## src/rtl/fdiv_pkg.sv

```systemverilog
// rtl/fdiv_pkg.sv - shared types and constants for the single-precision divider
package fdiv_pkg;

   typedef enum logic [1:0] {IDLE, PREP, DIV, RND} state_t;

   localparam int NV = 4;
   localparam int DZ = 3;
   localparam int OF = 2;
   localparam int UF = 1;
   localparam int NX = 0;

   localparam logic [31:0] CANON_NAN = 32'hffc00000;
   localparam logic [31:0] QNAN_BIT  = 32'h00400000;
   localparam int          QBITS     = 26;
   localparam int          BIAS      = 127;

endpackage

```

## src/rtl/fdiv_if.sv

```systemverilog
// rtl/fdiv_if.sv - request/result handshake between a requester and the divider
interface fdiv_if;
   logic        req;
   logic [31:0] x;
   logic [31:0] y;
   logic        busy;
   logic        valid;
   logic [31:0] rslt;
   logic [4:0]  flag;

   modport master (output req, x, y, input busy, valid, rslt, flag);
   modport slave  (input req, x, y, output busy, valid, rslt, flag);
endinterface

```

## src/rtl/fdiv_prenorm.sv

```systemverilog
// rtl/fdiv_prenorm.sv - expand an IEEE single operand to a 24-bit mantissa with hidden one
module fdiv_prenorm (
   input  logic [7:0]        bexp,
   input  logic [22:0]       frac,
   output logic [23:0]       mant,
   output logic signed [9:0] exp_n
);

   logic [4:0] lz;

   always_comb begin
      lz = 5'd0;
      // highest set fraction bit wins; the shift brings it up to the hidden-bit position
      for (int i = 0; i < 23; i++) begin
         if (frac[i]) lz = 5'(23 - i);
      end
      if (bexp == 8'd0) begin
         mant  = {1'b0, frac} << lz;
         exp_n = 10'sd1 - $signed({5'd0, lz});
      end else begin
         mant  = {1'b1, frac};
         exp_n = $signed({2'b00, bexp});
      end
   end

endmodule

```

## src/rtl/fdiv.sv

```systemverilog
// rtl/fdiv.sv - multi-cycle radix-2 restoring IEEE single divider, RNE, fixed 28-cycle latency
module fdiv
   import fdiv_pkg::*;
(
   input  logic  clk,
   input  logic  reset,
   fdiv_if.slave bus
);

   state_t            state, state_n;
   logic [31:0]       xr, yr;
   logic [23:0]       my;
   logic [24:0]       rem;
   logic [QBITS-1:0]  q;
   logic [4:0]        cnt;
   logic signed [9:0] eq;
   logic [31:0]       rslt_r, rslt_n;
   logic [4:0]        flag_r, flag_n;
   logic              valid_r;

   logic [23:0]       mx_p, my_p;
   logic signed [9:0] ex_p, ey_p;
   logic [25:0]       trial;
   logic [24:0]       rem_sel;

   fdiv_prenorm u_pre_x (.bexp(xr[30:23]), .frac(xr[22:0]), .mant(mx_p), .exp_n(ex_p));
   fdiv_prenorm u_pre_y (.bexp(yr[30:23]), .frac(yr[22:0]), .mant(my_p), .exp_n(ey_p));

   // compare before shifting so the first quotient bit carries weight 1 (ratio in [0.5,2))
   assign trial   = {1'b0, rem} - {2'b00, my};
   assign rem_sel = trial[25] ? rem : trial[24:0];

   assign bus.busy  = (state != IDLE);
   assign bus.valid = valid_r;
   assign bus.rslt  = rslt_r;
   assign bus.flag  = flag_r;

   always_ff @(posedge clk or negedge reset) begin
      if (!reset) state <= IDLE;
      else        state <= state_n;
   end

   always_comb begin
      state_n = state;
      case (state)
         IDLE: if (bus.req) state_n = PREP;
         PREP: state_n = DIV;
         DIV:  if (cnt == 5'(QBITS - 1)) state_n = RND;
         RND:  state_n = IDLE;
         default: state_n = IDLE;
      endcase
   end

   always_ff @(posedge clk or negedge reset) begin
      if (!reset) begin
         xr      <= '0;
         yr      <= '0;
         my      <= '0;
         rem     <= '0;
         q       <= '0;
         cnt     <= '0;
         eq      <= '0;
         rslt_r  <= '0;
         flag_r  <= '0;
         valid_r <= 1'b0;
      end else begin
         valid_r <= 1'b0;
         case (state)
            IDLE: begin
               if (bus.req) begin
                  xr <= bus.x;
                  yr <= bus.y;
               end
            end
            PREP: begin
               rem <= {1'b0, mx_p};
               my  <= my_p;
               eq  <= ex_p - ey_p + 10'(BIAS);
               cnt <= '0;
               q   <= '0;
            end
            DIV: begin
               q   <= {q[QBITS-2:0], ~trial[25]};
               rem <= rem_sel << 1;
               cnt <= cnt + 5'd1;
            end
            RND: begin
               rslt_r  <= rslt_n;
               flag_r  <= flag_n;
               valid_r <= 1'b1;
            end
            default: ;
         endcase
      end
   end

   logic x_nan, y_nan, x_snan, y_snan, x_inf, y_inf, x_zero, y_zero;
   assign x_nan  = (xr[30:23] == 8'hff) && (xr[22:0] != '0);
   assign y_nan  = (yr[30:23] == 8'hff) && (yr[22:0] != '0);
   assign x_snan = x_nan && !xr[22];
   assign y_snan = y_nan && !yr[22];
   assign x_inf  = (xr[30:23] == 8'hff) && (xr[22:0] == '0);
   assign y_inf  = (yr[30:23] == 8'hff) && (yr[22:0] == '0);
   assign x_zero = (xr[30:0] == '0);
   assign y_zero = (yr[30:0] == '0);

   logic              sign, q_norm, tiny, lost, guard, sticky, rnd_up, inexact;
   logic [25:0]       m26, m_sh;
   logic signed [9:0] eq_n, sh_full, e_fin;
   logic [4:0]        sh;
   logic [23:0]       mant;
   logic [24:0]       sum;

   always_comb begin
      sign    = xr[31] ^ yr[31];
      q_norm  = q[QBITS-1];
      m26     = q_norm ? q : {q[QBITS-2:0], 1'b0};
      eq_n    = q_norm ? eq : eq - 10'sd1;
      tiny    = (eq_n <= 10'sd0);
      sh_full = 10'sd1 - eq_n;
      sh      = 5'd0;
      if (tiny) sh = (sh_full > 10'sd26) ? 5'd26 : sh_full[4:0];
      m_sh    = m26 >> sh;
      lost    = |(m26 & ((26'd1 << sh) - 26'd1));
      guard   = m_sh[1];
      sticky  = m_sh[0] | lost | (|rem);
      mant    = m_sh[25:2];
      rnd_up  = guard & (sticky | mant[0]);
      sum     = {1'b0, mant} + {24'd0, rnd_up};
      inexact = guard | sticky;
      // a subnormal that rounds up into bit 23 is promoted to exponent 1
      e_fin   = tiny ? $signed({9'd0, sum[23]}) : eq_n + $signed({9'd0, sum[24]});

      flag_n = '0;
      if (!tiny && e_fin >= 10'sd255) begin
         rslt_n     = {sign, 8'hff, 23'd0};
         flag_n[OF] = 1'b1;
         flag_n[NX] = 1'b1;
      end else begin
         rslt_n     = {sign, e_fin[7:0], sum[22:0]};
         flag_n[NX] = inexact;
         flag_n[UF] = inexact && tiny && !sum[23];
      end

      if (x_nan) begin
         rslt_n     = xr | QNAN_BIT;
         flag_n     = '0;
         flag_n[NV] = x_snan | y_snan;
      end else if (y_nan) begin
         rslt_n     = yr | QNAN_BIT;
         flag_n     = '0;
         flag_n[NV] = y_snan;
      end else if ((x_zero && y_zero) || (x_inf && y_inf)) begin
         rslt_n     = CANON_NAN;
         flag_n     = '0;
         flag_n[NV] = 1'b1;
      end else if (x_inf) begin
         rslt_n = {sign, 8'hff, 23'd0};
         flag_n = '0;
      end else if (y_zero) begin
         rslt_n     = {sign, 8'hff, 23'd0};
         flag_n     = '0;
         flag_n[DZ] = 1'b1;
      end else if (x_zero || y_inf) begin
         rslt_n = {sign, 31'd0};
         flag_n = '0;
      end
   end

endmodule

```

## src/flat_wrapper.sv

```systemverilog
// flat-port wrapper written by rule: the top's interface ports become plain ports
module fdiv_flat import fdiv_pkg::*;
  (clk, reset, bus_req, bus_x, bus_y, bus_busy, bus_valid, bus_rslt, bus_flag);
  fdiv_if bus_i ();
  input  logic clk;
  input  logic reset;
  input wire logic [$bits(bus_i.req)-1:0] bus_req;
  input wire logic [$bits(bus_i.x)-1:0] bus_x;
  input wire logic [$bits(bus_i.y)-1:0] bus_y;
  output wire logic [$bits(bus_i.busy)-1:0] bus_busy;
  output wire logic [$bits(bus_i.valid)-1:0] bus_valid;
  output wire logic [$bits(bus_i.rslt)-1:0] bus_rslt;
  output wire logic [$bits(bus_i.flag)-1:0] bus_flag;
  assign bus_i.req = bus_req;
  assign bus_i.x = bus_x;
  assign bus_i.y = bus_y;
  assign bus_busy = bus_i.busy;
  assign bus_valid = bus_i.valid;
  assign bus_rslt = bus_i.rslt;
  assign bus_flag = bus_i.flag;
  fdiv u_core (.clk(clk), .reset(reset), .bus(bus_i));
endmodule
```

## config.mk

```make
export PLATFORM = asap7
export DESIGN_NAME = fdiv_flat
export DESIGN_NICKNAME = d
export VERILOG_FILES = /design/src/rtl/fdiv_pkg.sv /design/src/rtl/fdiv_if.sv /design/src/rtl/fdiv_prenorm.sv /design/src/rtl/fdiv.sv /design/src/flat_wrapper.sv
export SDC_FILE = /design/constraint.sdc
export NUM_CORES = 1
export LEC_CHECK = 0
export BUFFER_PORTS_ARGS = -buffer_cell BUFx2_ASAP7_75t_R
export CORE_MARGIN = 1.5
export CORE_UTILIZATION = 45
export CORNER = TC
export DETAILED_ROUTE_END_ITERATION = 10
export PLACE_DENSITY_LB_ADDON = 0.12
export SLEW_MARGIN = 15
export SYNTH_ARGS = -nofsm -noshare
export SYNTH_HDL_FRONTEND = slang
export SYNTH_HIERARCHICAL = 1
export SYNTH_MINIMUM_KEEP_SIZE = 0
export SYNTH_SLANG_ARGS = --single-unit
```

## constraint.sdc

```tcl
# times in ps, capacitances in fF
create_clock -name clk -period 760 [get_ports clk]
set_clock_uncertainty 10 [all_clocks]
set_input_delay 152 -clock clk [delete_from_list [all_inputs] [get_ports clk]]
set_output_delay 152 -clock clk [all_outputs]
set_load 0.5 [all_outputs]
```

Word-level counts from Yosys, hierarchy flattened
Index checks and enable logic that the tools add are counted.
{ "word_totals": {"latchBits": 0, "input_bits": 67, "elab_cells": 157, "mem_bits_rw": 0, "rom_bits": 0, "out_inout_bits": 39, "mem_count": 0, "reg_bits": 194} }
{ "classes": {"div_mod_pow": 0, "addsub": 11, "bitwise": 9, "n_shift": 4, "reduce_logical": 32, "eq_ne": 8, "muxes": 79, "magnitude_cmp": 3, "n_mul": 0} }
{ "op_table": {"columns": ["op", "count"], "rows": [
  ["5-bit 2-to-1 mux", 53],
  ["31-bit 2-to-1 mux", 4],
  ["32-bit 2-to-1 mux", 3],
  ["24-bit 2-to-1 mux", 3],
  ["31-bit zero test", 2],
  ["26-bit case mux with 2 select lines", 1],
  ["25-bit case mux with 2 select lines", 1],
  ["23-bit by 5-bit << shifter with 24-bit output", 2],
  ["23-bit zero test", 2],
  ["23-bit nonzero test", 2],
  ["10-bit 2-to-1 mux", 4],
  ["26-bit bitwise AND", 1],
  ["26-bit 2-to-1 mux", 1],
  ["26-bit OR reduction", 1],
  ["1-bit by 5-bit << shifter with 26-bit output, first input constant", 1],
  ["26-bit by 5-bit right shift with 26-bit output", 1],
  ["25-bit by 24-bit subtractor with 26-bit output", 1],
  ["26-bit by 1-bit subtractor with 26-bit output, second input constant", 1],
  ["24-bit by 1-bit adder with 25-bit output", 1],
  ["25-bit OR reduction", 1],
  ["8-bit == test, second input constant", 2],
  ["8-bit zero test", 2],
  ["1-bit by 5-bit subtractor with 6-bit output, first input constant", 2],
  ["1-bit logical AND", 11],
  ["28 further kinds", 43]
]} }

Depth between registers and ports, before layout
Gate-level depths: netlist of run 1.
{ "depth": {"word_depth": 27, "depth_mapped": 26, "ltp_nobuf": 25} }

Modules after synthesis
The synthesis of run 1 kept the hierarchy.
{ "by_module_without_submodules": {"columns": ["module", "n_inst", "seq_area_each_um2", "cells_per_inst", "area_per_inst_um2"], "rows": [
  ["fdiv", 1, 73.542, 1819, 229.620],
  ["fdiv_prenorm", 2, 0.000, 289, 28.533]
]} }

Worst setup path after synthesis of run 1
Ideal clock, no wire load.
{ "synth_timing": {"path_type": "reg2reg", "start": "reg u_core.eq[1]", "end": "reg u_core.rslt_r[10] (netlist: u_core/bus.rslt[10])", "setup_slack_ps": -57.8, "n_path_buf": 5, "arrival_ps": 799.3, "synth_period_minus_slack_ps": 817.8, "path_stages_with_launch": 23, "setup_ps": 8.5, "t_required_ps": 741.5, "cell_sequence": "DFFASRHQNx1 -> BUFx6f -> AO21x1 -> BUFx3 -> NAND3x1 -> AOI221x1 -> OA211x2 -> BUFx6f -> OA33x2 -> AO22x1 -> OR3x1 -> OA211x2 -> OR5x1 -> BUFx3 -> OR5x1 -> OR3x1 -> AO21x1 -> OR5x1 -> OR5x1 -> AO21x1 -> AND2x2 -> BUFx6f -> OA211x2"} }
{ "synth_between": {"elab_chain_cells": 26, "word_cells_on_any_way": 29, "cone_classes": "add/sub: 5; order compare: 3; shift: 2; mux: 11; bitwise: 5; reduce/logical: 3"} }
{ "synth_rtl": {"columns": ["element", "line", "text"], "rows": [
  ["start, declared", "fdiv.sv:16", "logic signed [9:0] eq;"],
  ["start signal, assigned", "fdiv.sv:78", "eq <= ex_p - ey_p + 10'(BIAS);"],
  ["10-bit by 2-bit subtractor with 10-bit output", "fdiv.sv:118", "eq_n = q_norm ? eq : eq - 10'sd1;"],
  ["10-bit 2-to-1 mux *", "fdiv.sv:118", null],
  ["2-bit by 10-bit subtractor with 10-bit output", "fdiv.sv:120", "sh_full = 10'sd1 - eq_n;"],
  ["10-bit by 6-bit greater-than comparator with 1-bit output", "fdiv.sv:122", "if (tiny) sh = (sh_full > 10'sd26) ? 5'd26 : sh_full[4:0];"],
  ["5-bit 2-to-1 mux (2 in a row)", "fdiv.sv:122", null],
  ["1-bit by 5-bit << shifter with 26-bit output", "fdiv.sv:124", "lost = |(m26 & ((26'd1 << sh) - 26'd1));"],
  ["26-bit by 1-bit subtractor with 26-bit output", "fdiv.sv:124", null],
  ["26-bit bitwise AND", "fdiv.sv:124", null],
  ["[... 9 more ...]", null, null],
  ["1-bit logical AND", "fdiv.sv:135", "if (!tiny && e_fin >= 10'sd255) begin"],
  ["31-bit 2-to-1 mux *", "fdiv.sv:135", null],
  ["31-bit 2-to-1 mux *", "fdiv.sv:164", "end else if (x_zero || y_inf) begin"],
  ["31-bit 2-to-1 mux *", "fdiv.sv:160", "end else if (y_zero) begin"],
  ["31-bit 2-to-1 mux *", "fdiv.sv:157", "end else if (x_inf) begin"],
  ["32-bit 2-to-1 mux *", "fdiv.sv:153", "end else if ((x_zero && y_zero) || (x_inf && y_inf)) begin"],
  ["32-bit 2-to-1 mux *", "fdiv.sv:149", "end else if (y_nan) begin"],
  ["32-bit 2-to-1 mux *", "fdiv.sv:145", "if (x_nan) begin"],
  ["end signal, assigned", "fdiv.sv:88", "rslt_r <= rslt_n;"],
  ["end, declared", "fdiv.sv:17", "logic [31:0] rslt_r, rslt_n;"]
]} }
Mark *: on every way between the ends. The rest lies on a longest branch, timed or not.
A chain may end at the register's enable or synchronous reset.

Final worst setup path of run 1
{ "layout_timing": {"start": "reg u_core.eq[0]", "end": "reg u_core.rslt_r[18] (netlist: u_core/bus.rslt[18])"} }
Same word-level chain as after synthesis.

==> key figures, run 1 <==
Outcome
  – Status: finished, violations left
  – Failing checks: negative setup slack

Floorplan
  – Die height: 28.24 um
  – Die area: 797.5 um^2
  – Row cnt: 93
  – Core Region: about 630 um^2
  – Effective utilization at floorplan: 0.4527
  – I/O pin count: about 110
  – Die width: 28.24 um

Synthesis
  – Ys async rst share: 1.000
  – YS warnings: 35
  – Cells after Synth: around 2400
  – Post-Syn Area: 286.7 um^2
  – Register area share after synthesis: 0.2565
  – Most common flop cell mapped by yosys: DFFASRHQNx1
  – Mean Syn Cell Area: approximately 0.12 um^2
  – Synth Register Bits: roughly 190
  – Cell variety after synth: between 40 and 50

Final layout
  – NumNets Final: 2939
  – Fillers: 3550
  – Share of cells above drive strength 1: 0.4129
  – Final core utilization: 0.5325
  – Syn-to-layout area delta: 17.61%
  – Diode count: 0

Pwr
  – Pwr dens: 12090 mW/mm^2
  – Overall power: about 4 mW
  – Reg power frac: 0.152
  – Worst VDD drop: 3622 uV
  – Gate power share: 0.771
  – Static Leak: about 280 nW
  – Psw: between 1.5 and 2 mW
  – Sw frac: 0.4533
  – Power share of the clock group: 0.078
  – Int Power: roughly 2.2 mW

Routing
  – Post-detailed-route count of antenna-violating nets: 0
  – Routed len/inst: a little under 3 um
  – DR pass1 iterations: 5
  – WL final: a little over 9000 um
  – DRC viols: 0
  – 1st-iter DRT viols: 830
  – Via count: about 26000
  – Via density: 8.388

STA
  – Final worst path period share: 1.051
  – Relative slew slack: 0.2658
  – Achievable frequency: roughly 1300 MHz
  – Max Slew Vio Count: 0
  – Final hold slack: 46.63 ps
  – Setup TNS: -1459 ps
  – Hold Violations, Final: 0
  – Final critical-path required period: between 700 and 800 ps
  – Final WS setup: -39.05 ps
  – Final-report setup violation count: 50
  – Tightest Pin Transition: between 200 and 250 ps
  – RSZ-0062 raised after global routing: yes

Placed design
  – Final GP Congestion: about 0.64
  – Port Buffers: between 100 and 150
  – DP HPWL: 6997 um
  – Pre-CTS WS: -38.45 ps

Setup path
  – Worst Setup End Kind: flop
  – Max FO, Critical Path: 6
  – Crit-path slowest cell: DFFASRHQNx1
  – Biggest cell delay along the critical path: around 75 ps
  – Crit path depth: 18
  – Cell mode on critical path: OR5x1
  – Critical Path Source Type: flop
  – CP delay by family, top: simple AND/OR/NAND/NOR gates
  – Reg2reg path depth: 18
  – Worst path bufs/invs: 1
  – CP required: 831 ps
  – Crit path DAT: 870 ps
  – Critical path class: reg -> reg
  – Crit-path cells: BUFx3 -> AND2x4 -> XNOR2x2 -> OR4x2 -> OA21x2 -> OA33x2 -> AO33x2 -> OA222x2 -> AND3x4 -> OR5x1 -> OR5x1 -> OR4x1 -> AO21x1 -> AO21x1 -> OR5x1 -> AO21x2 -> AND3x4 -> AO221x1

CTS
  – H-tree lvl count: 4
  – CTS Buf Count: 17
  – CTS tree: built
  – Clock transition at path regs: around 16 ps
  – CTS Hold Bufs: 0
  – Skew-Pair Late Insertion Delay: roughly 92 ps
  – CTS max path bufs: 2
  – CTS root buffer: BUFx8
  – Clock sink count: approximately 190

Global routing
  – Total global routing overflow: 0
  – First-pass GRT wire length: 13240 um
  – Vias in the first global route: around 22000
  – Total GRT Usage: 0.1330
  – Largest net degree at the start of global routing: between 90 and 100

Hold path
  – Hold depth: 1
  – Hold crit path type: reg -> reg

Run
  – Max_cap viols: 0
## power by group through the flow
stage / clock network [mW] / registers [mW] / logic (mW)
final: 0.317 / 0.618 / 3.14
after global routing: 0.329 / 0.629 / 3.24
after CTS: 0.319 / 0.618 / 3.08
after detailed placement: 0 / 0.625 / 3.02
after global placement: 0 / 0.624 / 3.01
after floorplan: 0 / 0.593 / 2.47
## state kept, by name, summed over array words and instances, names as in the netlist, 10 cells and up
register and cells:
u_core/rem 25, u_core/yr 32, u_core/q 26, u_core/xr 32, u_core/my 24, u_core/eq 10
u_core/bus.rslt 32
## final cells by class
| type | instances | area (um^2) | area share |
|---|---|---|---|
| tap | 233 | 6.794 | 0.02015 |
| inverter | 249 | 10.91 | 0.03235 |
| multi-input combinational | 1793 | 192.7 | 0.5715 |
| clock buffer | 17 | 5.307 | 0.01574 |
| clock inverter | 15 | 2.799 | 0.008303 |
| tie | 194 | 8.486 | 0.02517 |
| sequential | 194 | 73.54 | 0.2181 |
| timing repair buffer | 413 | 36.63 | 0.1086 |
## path summary, 6_finish.rpt
path	startpoint	to	slack, ps
setup / recovery	u_core/eq[0]$_DFFE_PN0P_	u_core/bus.rslt[18]$_DFFE_PN0P_	-39
hold / removal	u_core/bus.rslt[24]$_DFFE_PN0P_	u_core/bus.rslt[24]$_DFFE_PN0P_	47
setup reg to reg	u_core/eq[0]$_DFFE_PN0P_	u_core/bus.rslt[18]$_DFFE_PN0P_	-39
hold reg to reg	u_core/bus.rslt[24]$_DFFE_PN0P_	u_core/bus.rslt[24]$_DFFE_PN0P_	47
max in group asynchronous	reset	u_core/my[7]$_DFFE_PN0P_	526
min in group asynchronous	reset	u_core/bus.flag[1]$_DFFE_PN0P_	65
## synth_stat cells (13+ instances only)
cell type | n | area, um^2
AO21x1 | 337 | 29.48
INVx1 | 249 | 10.89
AND2x2 | 243 | 21.26
DFFASRHQNx1 | 194 | 73.54
BUFx2 | 137 | 9.987
OA21x2 | 126 | 12.86
OR3x1 | 100 | 8.748
NOR2x1 | 94 | 8.223
NAND2x1 | 90 | 7.873
OA211x2 | 87 | 10.15
AND3x1 | 83 | 7.261
OR2x2 | 77 | 6.736
AO221x1 | 67 | 9.769
XNOR2x2 | 65 | 10.42
AND4x1 | 41 | 4.184
OR4x1 | 41 | 4.184
AO32x1 | 39 | 4.549
OAI21x1 | 37 | 4.316
AOI21x1 | 28 | 3.266
AOI22x1 | 25 | 3.645
XOR2x2 | 24 | 3.849
BUFx3 | 20 | 1.750
MAJx2 | 20 | 2.624
OA33x2 | 18 | 2.624
AO22x1 | 17 | 2.231
AOI211x1 | 16 | 2.799
OR5x1 | 13 | 1.516
## per-stage QoR
step           cells  instance area, um^2
6_report        3108                337.2
5_1_grt         3108                337.2
4_1_cts         3095                335.0
3_5_place_dp    3025                322.2
3_3_place_gp    3025                322.2
2_1_floorplan   2590                297.1
## cell usage in the layout, fill, tap and decap left out, drive strengths merged, types with 80 or more instances in the layout
master,count
NOR2,96
BUF,430
NAND2,91
OR2,80
AND2,244
OR3,102
INV,259
AND3,86
DFFASRHQN,194
TIEHI,194
OA211,87
AO21,339
OA21,127
## what timing repair did
item                       in CTS  in global routing
setup buffers                  33                 14
pin swaps                      43                 36
gates resized for setup        28                 20
setup endpoints to repair      49                 51
cloned                          5                  1
## routing by layer
layer,up-vias,global-route usage,wire [um]
M3,2080,0.2735,4492
M7,-,0,0
M2,14498,0.3048,3175
M5,0,0.02415,220
M1,9332,-,-
M6,0,0,0
M4,160,0.04368,1194
## cell families after synthesis
family / Yosys count / share of synthesized area
AOI/OAI and AO/OA: 857 / 0.3361
and+or+nand+nor: 810 / 0.2573
buffers and inverters: 415 / 0.08330
DFF: 194 / 0.2565
xor gates and xnor gates: 90 / 0.05040
adders and majority gates: 30 / 0.01627
other: 1 / 0.0001526
Note: power is estimated with default switching activity, not from simulation.
==> inputs of run 2 (changes only) <==
clock period = 700 ps   (was 760 ps; I/O delays follow)
==> run 2 against run 1 <==
Effect of this change: the run still ends with negative setup slack unresolved; register-to-register slack worse by 57 ps; setup slack lost 57 ps; critical path depth increased by 2; wire length rose by 0.66%; combinational power increased by 9.6%; global-route usage up 0.078 points; sequential power increased by 7.9%; fmax rose by 0.42%; die area unchanged; non-clock buffer count up 24; critical path type unchanged; largest power group unchanged.
==> key figures, run 2 (synthesis gave the netlist of run 1 again) <==
Outcome
  – Status: finished, violations left
  – Failing checks: negative setup slack

STA
  – Tightest Pin Transition: 218.6 ps (-16.37 ps)
  – Final worst path period share: 1.137 (+0.08538)
  – Setup TNS: -4332 ps (-2873 ps)
  – Hold Violations, Final: 0 (unchanged)
  – Relative slew slack: 0.3170 (+0.05116)
  – Final critical-path required period: 795.7 ps (-3.320 ps)
  – RSZ-0062 raised after global routing: yes
  – Final WS setup: -95.73 ps (-56.68 ps)
  – Achievable frequency: 1257 MHz (+0.42%)
  – Final-report setup violation count: 59 (+18%)
  – Final hold slack: 47.14 ps (+0.5087 ps)
  – Max Slew Vio Count: 0 (unchanged)

CTS
  – CTS tree: built
  – Skew-Pair Late Insertion Delay: 85 ps (-7 ps)
  – CTS root buffer: BUFx8
  – Clock transition at path regs: 18 ps (+2 ps)
  – H-tree lvl count: 4 (unchanged)
  – CTS Hold Bufs: 0 (unchanged)
  – CTS Buf Count: 17 (unchanged)
  – CTS max path bufs: 2 (unchanged)
  – Clock sink count: 194 (unchanged)

Hold path
  – Hold path startpoint: u_core/bus.rslt[25]$_DFFE_PN0P_
  – Min-Delay Endpoint: u_core/bus.rslt[25]$_DFFE_PN0P_
  – Hold depth: 1 (unchanged)
  – Hold crit path type: reg -> reg

Setup path
  – Critical path class: reg -> reg
  – RR Startpoint: u_core/q[25]$_DFFE_PN0P_
  – FF-to-FF End: u_core/bus.rslt[8]$_DFFE_PN0P_
  – Flop-to-flop setup slack: -96 ps (-57 ps)
  – Max FO, Critical Path: 8 (+2)
  – Critical Path Source Type: flop
  – Worst Setup End Kind: flop
  – Crit path DAT: 862 ps (-8 ps)
  – Reg2reg path depth: 20 (+2)
  – CP required: 766 ps (-65 ps)

Final layout
  – Syn-to-layout area delta: 18.91%
  – Commonest non-fill, non-tap cell in the layout: AO21x1
  – Share of cells above drive strength 1: 0.4197 (+0.006786)
  – Final core utilization: 0.5384 (+0.005917)
  – Diode count: 0 (unchanged)
  – Most frequent cells in the layout: 328 x AO21x1, 297 x BUFx3, 248 x INVx1
  – NumNets Final: 2964 (+0.85%)

Floorplan
  – Row cnt: 93 (unchanged)
  – Die area: 797.5 um^2 (unchanged)
  – Effective utilization at floorplan: 0.4527 (unchanged)
  – I/O pin count: 106 (unchanged)
  – Core Region: 633.2 um^2 (unchanged)
  – Die height: 28.24 um (unchanged)
  – Die width: 28.24 um (unchanged)

Routing
  – DR pass1 iterations: 4 (-1)
  – Via count: 26246 (+0.68%)
  – Routed len/inst: 2.918 um (-0.14%)
  – WL final: 9142 um (+0.66%)
  – 1st-iter DRT viols: 754 (-9.2%)
  – Post-detailed-route count of antenna-violating nets: 0 (unchanged)
  – DRC viols: 0 (unchanged)
  – Via density: 8.377 (-0.13%)

Pwr
  – Int Power: 2.445 mW (+9.7%)
  – Reg power frac: 0.149 (-0.003)
  – Pwr dens: 13110 mW/mm^2 (+8.4%)
  – Static Leak: 286.4 nW (+1.7%)
  – Gate power share: 0.769 (-0.002)
  – Sw frac: 0.4526 (-0.0007223)
  – Psw: 2.022 mW (+9.4%)
  – Power share of the clock group: 0.082 (+0.004)
  – Worst VDD drop: 3657 uV (+0.95%)

Placed design
  – Final GP Congestion: 0.6482 (+2.0%)
  – DP HPWL: 7034 um (+0.53%)
  – Port Buffers: 105 (unchanged)

Global routing
  – Largest net degree at the start of global routing: 87 (-4.4%)
  – Vias in the first global route: 22335 (+0.46%)
  – Total global routing overflow: 0 (unchanged)
  – First-pass GRT wire length: 13360 um (+0.85%)
  – Total GRT Usage: 0.1337 (+0.0007766)

Run
  – Max_cap viols: 0 (unchanged)
-- run 2: changes by cell type in the layout (fill, tap and decap cells not counted), sizes merged --
| cell | before | now |
|---|---|---|
| AO211 | 7 | 8 |
| BUF | 430 | 454 |
| CKINVDC | 5 | 11 |
| INV | 259 | 253 |
-- run 2: critical path, cell delays in order, from the launching register on --
cell and delay (ps):
DFFASRHQNx1 73, BUFx3 33, AND2x2 27, XOR2x2 36
AND4x1 41, OA211x2 43, BUFx3 31, BUFx3 25
NAND2x1 10, AO32x1 34, OR3x1 34, AND3x1 25
OR4x1 51, OR5x1 57, OR4x1 45, AO21x1 25
AO21x1 24, OR5x1 53, AO21x2 40, AND3x4 35
AO221x1 31
-- run 2: power by group through the flow --
stage | Sequential [mW] | Clock [mW] | Combinational [mW]
2_1_floorplan | 0.644 | 0 | 2.68
3_3_place_gp | 0.671 | 0 | 3.29
3_5_place_dp | 0.672 | 0 | 3.31
4_1_cts | 0.666 | 0.366 | 3.38
5_1_grt | 0.677 | 0.377 | 3.55
6_report | 0.667 | 0.364 | 3.44
-- run 2: layer usage --
layer | vias to the layer above | routed length, um | global-route usage
M3 | 2231 | 4301 | 0.2605
M6 | 0 | 0 | 0
M5 | 0 | 180 | 0.02110
M1 | 9384 | - | -
M2 | 14479 | 3362 | 0.3273
M4 | 152 | 1297 | 0.04373
M7 | - | 0 | 0
-- run 2: worst max path at each step --
stage                              from                         endpoint  slack (ps)  cells after the start
2_1_floorplan  u_core/q[25]$_DFFE_PN0P_  u_core/bus.rslt[10]$_DFFE_PN0P_        -110                     22
3_3_place_gp   u_core/my[0]$_DFFE_PN0P_        u_core/rem[3]$_DFFE_PN0P_         -97                     26
3_5_place_dp   u_core/eq[0]$_DFFE_PN0P_  u_core/bus.rslt[10]$_DFFE_PN0P_         -99                     19
4_1_cts        u_core/my[0]$_DFFE_PN0P_        u_core/rem[1]$_DFFE_PN0P_         -79                     25
5_1_grt        u_core/my[0]$_DFFE_PN0P_        u_core/rem[1]$_DFFE_PN0P_        -108                     25
6_report       u_core/q[25]$_DFFE_PN0P_   u_core/bus.rslt[8]$_DFFE_PN0P_         -96                     20
-- run 2: per-stage QoR --
stage	setup WS [ps]	instances	cell area (um^2)	total power, mW
after floorplan	-109.7	2590	297.2	3.323
after global placement	-97.31	3046	324.4	3.965
after detailed placement	-98.56	3046	324.4	3.979
after CTS	-79.47	3113	338.8	4.409
after global routing	-108.3	3133	340.9	4.599
final	-95.73	3133	340.9	4.468
-- run 2: repair_timing --
action                     4_1_cts  5_1_grt
pin swaps                       29       17
setup endpoints to repair       59       59
gates resized for setup         36        9
setup buffers                   29       20
gates cloned                     7        2
-- run 2: final cells by class --
type                            count  area, um^2
Fill cell                        3499       292.3
Multi-Input combinational cell   1794       192.8
Sequential cell                   194       73.54
Timing Repair Buffer              437       38.84
Inverter                          249       10.91
Tie cell                          194       8.486
Tap cell                          233       6.794
Clock buffer                       17       5.307
Clock inverter                     15       4.257
==> inputs of run 3 (changes only) <==
CORE_UTILIZATION = 40   (was 45)
==> run 3 against run 2 <==
Effect of this change: clock power down 8.8%; worst hold slack worse by 0.20 ps; combinational power about the same; first-iteration DRC count up 3.8%; the run still ends with negative setup slack unresolved; sequential power up 0.6%; largest cell class unchanged; largest power group unchanged.
==> key figures, run 3 (synthesis gave the netlist of run 1 again) <==
Run
  – Max_cap viols: 0 (unchanged)

Final layout
  – Share of cells above drive strength 1: 0.4130 (-0.006627)
  – Commonest non-fill, non-tap cell in the layout: AO21x1
  – Most frequent cells in the layout: 333 x AO21x1, 294 x BUFx3, 248 x INVx1
  – Fillers: 3871 (+11%)
  – Final cell count without fillers: 3132 (-0.032%)
  – NumNets Final: 2952 (-0.40%)
  – Diode count: 0 (unchanged)
  – Syn-to-layout area delta: 17.48%

Routing
  – DRC viols: 0 (unchanged)
  – WL M4: 1266 um (-2.4%)
  – Via density: 8.448 (+0.85%)
  – Post-detailed-route count of antenna-violating nets: 0 (unchanged)
  – Via count: 26460 (+0.82%)
  – Wire length on M2: 3706 um (+10%)
  – DR pass1 iterations: 4 (unchanged)
  – 1st-iter DRT viols: 783 (+3.8%)
  – M3 Wirelength: 4288 um (-0.30%)
  – Routed len/inst: 2.998 um (+2.8%)
  – WL final: 9391 um (+2.7%)

Pwr
  – Pwr dens: 13220 mW/mm^2 (+0.91%)
  – Worst VDD drop: 4394 uV (+20%)
  – Overall power: 4.454 mW (-0.31%)
  – Static Leak: 280.3 nW (-2.1%)

Placed design
  – Inst Count DP: 3076 (+0.98%)
  – Final GP Congestion: 0.6557 (+1.2%)
  – Port Buffers: 105 (unchanged)
  – DP HPWL: 7289 um (+3.6%)

Floorplan
  – I/O pin count: 106 (unchanged)
  – Effective utilization at floorplan: 0.4053 (-0.04740)
  – Die area: 886.3 um^2 (+11%)
  – Die height: 29.77 um (+5.4%)
  – Core Region: 707.3 um^2 (+12%)
  – Die width: 29.77 um (+5.4%)
  – Row cnt: 98 (+5.4%)

Setup path
  – Critical path class: reg -> reg
  – Critical path capture point: u_core/bus.rslt[13]$_DFFE_PN0P_
  – Max FO, Critical Path: 8 (unchanged)
  – Crit. Startpoint: u_core/q[25]$_DFFE_PN0P_
  – CP required: 764 ps (-2 ps)
  – RR Startpoint: u_core/q[25]$_DFFE_PN0P_
  – FF-to-FF End: u_core/bus.rslt[13]$_DFFE_PN0P_
  – Reg2reg path depth: 19 (-5.0%)
  – Worst Setup End Kind: flop
  – Critical Path Source Type: flop
  – Crit path DAT: 861 ps (about the same)
  – Flop-to-flop setup slack: -98 ps (-2 ps)

Hold path
  – Hold path startpoint: u_core/bus.rslt[26]$_DFFE_PN0P_
  – Hold depth: 1 (unchanged)
  – Hold crit path type: reg -> reg

Outcome
  – Failing checks: negative setup slack
  – Status: finished, violations left

Global routing
  – Total global routing overflow: 0 (unchanged)
  – Vias in the first global route: 22127 (-0.93%)
  – First-pass GRT wire length: 13570 um (+1.6%)
  – Total GRT Usage: 0.1221 (-0.01162)
  – Largest net degree at the start of global routing: 98 (+13%)

CTS
  – CTS Hold Bufs: 0 (unchanged)
  – CTS root buffer: BUFx8
  – CTS Buf Count: 17 (unchanged)
  – Skew-Pair Late Insertion Delay: 85 ps (about the same)
  – CTS tree: built
  – Clock sink count: 194 (unchanged)
  – Clock transition at path regs: 15 ps (-3 ps)
  – H-tree lvl count: 4 (unchanged)
  – CTS max path bufs: 2 (unchanged)

STA
  – Tightest Pin Transition: 252.9 ps (+34.31 ps)
  – Final critical-path required period: 797.6 ps (+1.882 ps)
  – Achievable frequency: 1254 MHz (-0.24%)
  – Final WS setup: -97.61 ps (-1.882 ps)
  – Final-report setup violation count: 59 (unchanged)
  – Setup TNS: -4173 ps (+158.5 ps)
  – Relative slew slack: 0.2098 (-0.1072)
  – Max Slew Vio Count: 0 (unchanged)
  – RSZ-0062 raised after global routing: yes
  – Final worst path period share: 1.139 (+0.002688)
  – Hold Violations, Final: 0 (unchanged)
[run 3: cell types whose count changed in the layout (fill, tap and decap cells not counted), moves of 3 or more]
cell        delta
BUFx6f        -10
AO21x1         +5
AO21x2         -5
CKINVDCx10     -5
AO22x1         +3
AO22x2         -3
BUFx3          -3
CKINVDCx8      -3
[run 3: worst min path at each step]
stage / slack (ps) / to
5_1_grt: 49 / u_core/bus.rslt[31]$_DFFE_PN0P_
2_1_floorplan: 45 / u_core/bus.rslt[31]$_DFFE_PN0P_
6_report: 47 / u_core/bus.rslt[26]$_DFFE_PN0P_
3_3_place_gp: 47 / u_core/bus.rslt[31]$_DFFE_PN0P_
4_1_cts: 48 / u_core/bus.rslt[31]$_DFFE_PN0P_
3_5_place_dp: 47 / u_core/bus.rslt[31]$_DFFE_PN0P_
[run 3: per-stage QoR]
stage | util | worst slack [ps] | cell area (um^2) | hold WS, ps
after floorplan | - | -109.7 | 297.2 | 44.79
after global routing | 0.4762 | -110.5 | 336.8 | 48.67
final | 0.4762 | -97.61 | 336.8 | 46.94
after detailed placement | 0.4608 | -99.96 | 325.9 | 47.40
after global placement | 0.4608 | -95.72 | 325.9 | 47.08
after CTS | 0.4750 | -87.59 | 336.0 | 47.66
[run 3: area by class of cell]
cell class / instances / area (um^2) / area share
multi-input combinational: 1793 / 192.3 / 0.5709
sequential: 194 / 73.54 / 0.2183
timing repair buffer: 426 / 37.35 / 0.1109
inverter: 249 / 10.91 / 0.03238
tie: 194 / 8.486 / 0.02519
tap: 246 / 7.173 / 0.02130
clock buffer: 21 / 5.963 / 0.01770
clock inverter: 9 / 1.094 / 0.003247
[run 3: per-layer routing]
| metal | share of wire | global-route usage | vias to the layer above |
|---|---|---|---|
| M1 | - | - | 9356 |
| M2 | 0.39 | 0.3151 | 14701 |
| M5 | 0.012 | 0.01367 | 9 |
| M4 | 0.13 | 0.03886 | 139 |
| M3 | 0.46 | 0.2292 | 2255 |
| M7 | 0 | 0 | - |
| M6 | 0.0014 | 0.001092 | 0 |
[run 3: timing repair]
| action | in CTS | in global routing |
|---|---|---|
| pin swaps | 38 | 23 |
| resized for setup | 20 | 9 |
| endpoints found under the setup margin | 58 | 59 |
| setup buffers | 17 | 6 |
| gates cloned | 5 | 1 |
[run 3: where the power goes]
group | switching, mW | internal (mW)
clock | 0.145 | 0.187
sequential | 0.149 | 0.522
combinational | 1.70 | 1.75
total | 2.00 | 2.45
[run 3: worst max-delay path, stage by stage, from the launching register on]
cell	delay, ps
DFFASRHQNx1	77
BUFx3	32
AOI21x1	16
OA211x2	31
AOI221x1	21
OA211x2	60
BUFx3	33
OA33x2	49
AO22x1	34
OR3x1	36
AO222x2	48
OR4x1	42
OR5x1	48
OR3x1	29
AO21x1	24
OR5x1	42
OR5x1	46
AO21x2	39
AND3x4	36
AO221x1	29
